`src/rtl/fetch_sequencer.sv`:
```
// fetch_sequencer: PC/nPC pair with SPARC delayed-branch semantics and the
// IF/ID pipeline register. Consumes the control-transfer decision (nPC_sel,
// IF/ID flush, delay-slot annul) and remembers an annul that arrived during
// a stall so the delay slot is squashed when the pipeline moves again.
//
// Ports:
//   clk, R          rising-edge clock, asynchronous active-low reset
//   LE              pipeline load enable (0 = stall)
//   nPC_sel         00 seq, 01 TAG, 10 ALU_out, 11 reserved (seq)
//   TAG, ALU_out    branch/call and jmpl targets
//   IF_ID_R         flush IF/ID
//   annul_req       annul the delay slot being fetched this cycle
//   instr_in        instruction memory data at PC
//   PC, nPC         current / next fetch address
//   IF_ID_instr/PC  IF/ID instruction and its address
//   IF_ID_valid     IF/ID holds a real instruction
//   annul_pending   deferred annul armed (SQUASH state)
//   misalign        last accepted target had nonzero bits [1:0]
module fetch_sequencer #(
  parameter int               ADDR_W   = 32,
  parameter logic [ADDR_W-1:0] RESET_PC = '0,
  parameter logic [31:0]      NOP_WORD = 32'h0000_0000
) (
  input  logic              clk,
  input  logic              R,
  input  logic              LE,
  input  logic [1:0]        nPC_sel,
  input  logic [ADDR_W-1:0] TAG,
  input  logic [ADDR_W-1:0] ALU_out,
  input  logic              IF_ID_R,
  input  logic              annul_req,
  input  logic [31:0]       instr_in,
  output logic [ADDR_W-1:0] PC,
  output logic [ADDR_W-1:0] nPC,
  output logic [31:0]       IF_ID_instr,
  output logic [ADDR_W-1:0] IF_ID_PC,
  output logic              IF_ID_valid,
  output logic              annul_pending,
  output logic              misalign
);

  typedef enum logic [1:0] {BOOT, RUN, SQUASH} state_t;

  state_t            state, state_d;
  logic [ADDR_W-1:0] pc_d, npc_d, ifpc_d, sel_tgt, next_npc;
  logic [31:0]       instr_d;
  logic              valid_d, pend_d, mis_d, redirect, advance;

  // Target mux; targets are word-aligned by dropping bits [1:0].
  always_comb begin
    sel_tgt  = (nPC_sel == 2'b01) ? TAG : ALU_out;
    redirect = (nPC_sel == 2'b01) || (nPC_sel == 2'b10);
    next_npc = redirect ? {sel_tgt[ADDR_W-1:2], 2'b00} : nPC + ADDR_W'(4);
  end

  always_comb begin
    state_d = state;
    pc_d    = PC;
    npc_d   = nPC;
    instr_d = IF_ID_instr;
    ifpc_d  = IF_ID_PC;
    valid_d = IF_ID_valid;
    pend_d  = annul_pending;
    mis_d   = misalign;
    advance = (state != BOOT) && LE;

    case (state)
      BOOT:    state_d = RUN;
      RUN:     if (!LE && annul_req) begin
                 pend_d  = 1'b1;
                 state_d = SQUASH;
               end
      // Either the pipeline moving or a flush consumes the deferred annul.
      SQUASH:  if (LE || IF_ID_R) begin
                 pend_d  = 1'b0;
                 state_d = RUN;
               end
      default: state_d = RUN;
    endcase

    if (advance) begin
      pc_d    = nPC;
      npc_d   = next_npc;
      ifpc_d  = PC;
      instr_d = instr_in;
      valid_d = 1'b1;
      if (redirect) mis_d = |sel_tgt[1:0];
      // Annul now, or annul deferred from a stall: the fetched slot is dropped.
      if (state == SQUASH || annul_req) begin
        instr_d = NOP_WORD;
        valid_d = 1'b0;
      end
    end

    // Flush works regardless of LE; BOOT ignores every input.
    if (state != BOOT && IF_ID_R) begin
      instr_d = NOP_WORD;
      valid_d = 1'b0;
    end
  end

  always_ff @(posedge clk or negedge R) begin
    if (!R) begin
      state         <= BOOT;
      PC            <= RESET_PC;
      nPC           <= RESET_PC + ADDR_W'(4);
      IF_ID_instr   <= NOP_WORD;
      IF_ID_PC      <= '0;
      IF_ID_valid   <= 1'b0;
      annul_pending <= 1'b0;
      misalign      <= 1'b0;
    end else begin
      state         <= state_d;
      PC            <= pc_d;
      nPC           <= npc_d;
      IF_ID_instr   <= instr_d;
      IF_ID_PC      <= ifpc_d;
      IF_ID_valid   <= valid_d;
      annul_pending <= pend_d;
      misalign      <= mis_d;
    end
  end

endmodule
```
`config.mk`:
```
export PLATFORM = asap7
export DESIGN_NAME = fetch_sequencer
export DESIGN_NICKNAME = d
export VERILOG_FILES = /design/src/rtl/fetch_sequencer.sv
export SDC_FILE = /design/constraint.sdc
export NUM_CORES = 1
export LEC_CHECK = 0
export ABC_CLOCK_PERIOD_IN_PS = 300
export BUFFER_PORTS_ARGS = -buffer_cell BUFx2_ASAP7_75t_R
export CAP_MARGIN = 20
export CORE_ASPECT_RATIO = 0.6
export CORE_MARGIN = 2
export CORE_UTILIZATION = 30
export CORNER = TC
export DETAILED_ROUTE_END_ITERATION = 12
export PLACE_DENSITY = 0.56
export SLEW_MARGIN = 25
export SYNTH_ARGS = -nofsm -noshare
export SYNTH_HDL_FRONTEND = slang
export SYNTH_SLANG_ARGS = --single-unit
```
`constraint.sdc`:
```
# times in ps, capacitances in fF
create_clock -name clk -period 300 [get_ports clk]
set_input_delay 60 -clock clk [delete_from_list [all_inputs] [get_ports clk]]
set_output_delay 60 -clock clk [all_outputs]
set_load 2 [all_outputs]
```
==> results.py <==
metrics = {
    "cells_and_area": {
        "finalNonFillerCells": 1182,
        "final_area_um2": 131.2,
        "areaGrowthSynthToFinish_pct": 37.51,
        "antenna_cells": 0,
        "final_util_pct": 42.34,
        "drive_above_1_share_pct": 40.76,
        "fin_nets": 1173,
        "num-fill-cells": 1637,
    },
    "worst_setup_path": {
        "timing.rr.start": "nPC[7]",
        "path_max_fanout": 4,
        "slowest_delay_ps": 63,
        "crit_top_cell": "OR4x1",
        "path_cells": "OR4x1, OR4x1, BUFx3, OR5x1, AOI21x1, OA21x2",
        "cp_data_arrival_time_ps": 352,
        "r2r-end": "nPC[22]",
        "regToRegSetupSlack_ps": 5,
        "critPathLaunchType": "flop",
        "cp_slowest_cell": "DFFASRHQNx1",
        "critPathKind": "reg -> reg",
        "reg2reg_depth": 6,
        "end_kind": "flop",
        "crit_required_ps": 357,
    },
    "worst_hold_path": {
        "hold_depth": 2,
        "hold_class": "in -> reg",
        "min_from": "instr_in[27]",
        "hold_path_end": "IF_ID_instr[27]",
    },
    "sta": {
        "fmax_ghz": 3.387,
        "clock_skew_ps": 6.507,
        "max_slew_margin_pct": 57.66,
        "setup_violations": 0,
        "fin_hold_ws_ps": 5.070,
        "period_minus_slack_ps": 295.2,
        "maxSlewViolCount": 0,
        "timing.final.hold_violations": 0,
        "grt_setup_unrepaired": "yes",
        "worst_pin_slew_ps": 135.5,
        "min_period_over_period_pct": 98.41,
        "fin_tns_setup_ps": 0,
    },
    "routing": {
        "vias": 8316,
        "firstDrtPassIters": 4,
        "dr.first_iter.drc_count": 229,
        "ant_nets": 0,
        "wire_per_inst_um": 2.672,
        "drc": 0,
        "finalWirelength_mm": 3.158,
        "avgViaCountPerCell": 7.036,
    },
    "synthesis": {
        "synth_area_per_cell_um2": 0.1432,
        "syn_inst": 666,
        "yosysSeqAreaShare_pct": 50.47,
        "synth_common_cells": "136 x INVx1, 127 x DFFASRHQNx1, 91 x AO21x1, 70 x OA21x2, 51 x BUFx2",
        "synth_cell_types": 32,
        "syn-cell-area_um2": 95.40,
        "synth_seq_cells": 127,
        "synthTopCellsByArea": "DFFASRHQNx1 50%, AO21x1 8.3%, OA21x2 7.5%",
        "ys_warn_count": 1,
        "synthFlopType": "DFFASRHQNx1",
        "synth_most_common_cell": "INVx1",
        "yosysTopAreaCellShare_pct": 50.47,
        "synthArstFlopShare_pct": 100.0,
        "synth_top_area_cell": "DFFASRHQNx1",
    },
    "global_routing": {
        "grt_overflow": 0,
        "grt_max_degree": 59,
        "grt_pass1_vias": 7452,
        "grt_pass1_wl_mm": 4.634,
        "track_usage_pct": 7.779,
    },
    "floorplanning": {
        "die_h_um": 17.81,
        "start_util_pct": 30.79,
        "core_area_um2": 309.8,
        "ios": 234,
        "die_w_um": 27.02,
        "dieArea_um2": 481.3,
        "rows": 50,
    },
    "clocking": {
        "root_buffer": "BUFx8",
        "clk_pin_slew_worst_paths_ps": 12,
        "cts-htree-levels": 4,
        "clk-insertion-delay-late_ps": 78,
        "clock_sinks": 127,
        "clockBufferDepth": 2,
        "cts_inserted_buffers": 17,
        "tritoncts": "done",
    },
    "run": {
        "maxCapViolations": 0,
    },
    "pwr": {
        "worst_ir_drop_vdd_v": 0.004558,
        "power.density_mw_per_mm2": 14110,
        "p_leak_nw": 93.02,
    },
    "place": {
        "place_congestion": 0.5616,
        "io_buffers": 227,
        "dpl.hpwl_mm": 2.432,
        "placed_cells": 1117,
        "place_area_um2": 121.3,
    },
    "run_status": {
        "status": "complete, no violations",
    },
}
==> placed cells by master, fill, tap and decap left out, types with 10 or more instances in the layout <==
master / Yosys / final
OA21x2: 70 / 70
BUFx3: 0 / 40
BUFx16f: 0 / 16
AO22x1: 38 / 38
OR5x1: 11 / 11
DFFASRHQNx1: 127 / 127
OR3x1: 16 / 16
INVx1: 136 / 135
BUFx2: 51 / 257
AOI21x1: 10 / 10
AO221x1: 14 / 14
OR4x1: 12 / 12
TIEHIx1: 1 / 127
AO32x1: 10 / 10
AO21x1: 91 / 91
==> through the flow <==
stage	worst slack (ps)	total power, mW
3_3_place_gp	12.95	1.139
4_1_cts	0.4393	1.864
6_report	4.757	1.851
2_1_floorplan	-6.215	0.9210
5_1_grt	-0.1173	1.918
3_5_place_dp	9.640	1.140
==> what timing repair did <==
action,4_1_cts,5_1_grt
endpoints found under the setup margin,0,3
resized for setup,0,2
setup buffers,0,2
hold buffers,32,0
hold endpoints to repair,34,0
==> worst max-delay path by stage <==
stage / start / depth (start not counted) / end
2_1_floorplan: nPC[2] / 8 / nPC[26]
3_3_place_gp: nPC[7] / 6 / nPC[19]
3_5_place_dp: nPC[7] / 6 / nPC[19]
4_1_cts: nPC[9] / 3 / nPC[9]
5_1_grt: nPC[7] / 6 / nPC[16]
6_report: nPC[7] / 6 / nPC[22]
==> layer usage <==
metal  track usage [%]  wire length, um  part of all wire, %  vias up
M7                   0                0                    0        -
M2               18.95             1314                   42     4585
M5               3.730              231                  7.3        0
M3               12.90             1309                   41      568
M6                   0                0                    0        0
M4               3.027              302                  9.6      191
M1                   -                -                    -     2972
==> logic make-up (layout without fill, tap and decap cells) <==
group           after synthesis  count (layout)  share of synthesized area [%]
other cells                   2             133                        0.09170
flops                       127             127                          50.47
simple gates                 82              82                          8.268
xor+xnor                      3               3                         0.5044
compound gates              262             262                          30.08
buf+inv                     190             475                          10.59
==> flip-flops by register name, indices dropped and copies added (netlist names) <==
name / cells
annul_pending: 1
misalign: 1
IF_ID_instr: 32
IF_ID_PC: 30
state: 2
nPC: 30
PC: 30
IF_ID_valid: 1
==> worst max-delay path: cells and delay by family (launching register included) <==
| family | cells | cell delay (ps) |
|---|---|---|
| and+or+nand+nor | 3 | 145 |
| AOI/OAI and AO/OA | 2 | 38 |
| DFF | 1 | 63 |
| buffers and inverters | 1 | 27 |
==> report_power, final <==
part,switching [mW],internal [mW]
registers,0.0424,0.526
clock network,0.256,0.458
logic,0.303,0.265
==> area by class of cell <==
| cell class | instances | area, um^2 | share of cell area (%) |
|---|---|---|---|
| timing repair buffer | 308 | 23.91 | 18.23 |
| tap | 100 | 2.916 | 2.223 |
| sequential | 127 | 48.14 | 36.70 |
| clock inverter | 9 | 1.064 | 0.8114 |
| inverter | 136 | 5.963 | 4.546 |
| clock buffer | 22 | 6.299 | 4.802 |
| multi-input combinational | 347 | 37.06 | 28.25 |
| tie | 133 | 5.817 | 4.435 |
No activity file was read; power rests on OpenSTA's default activity.
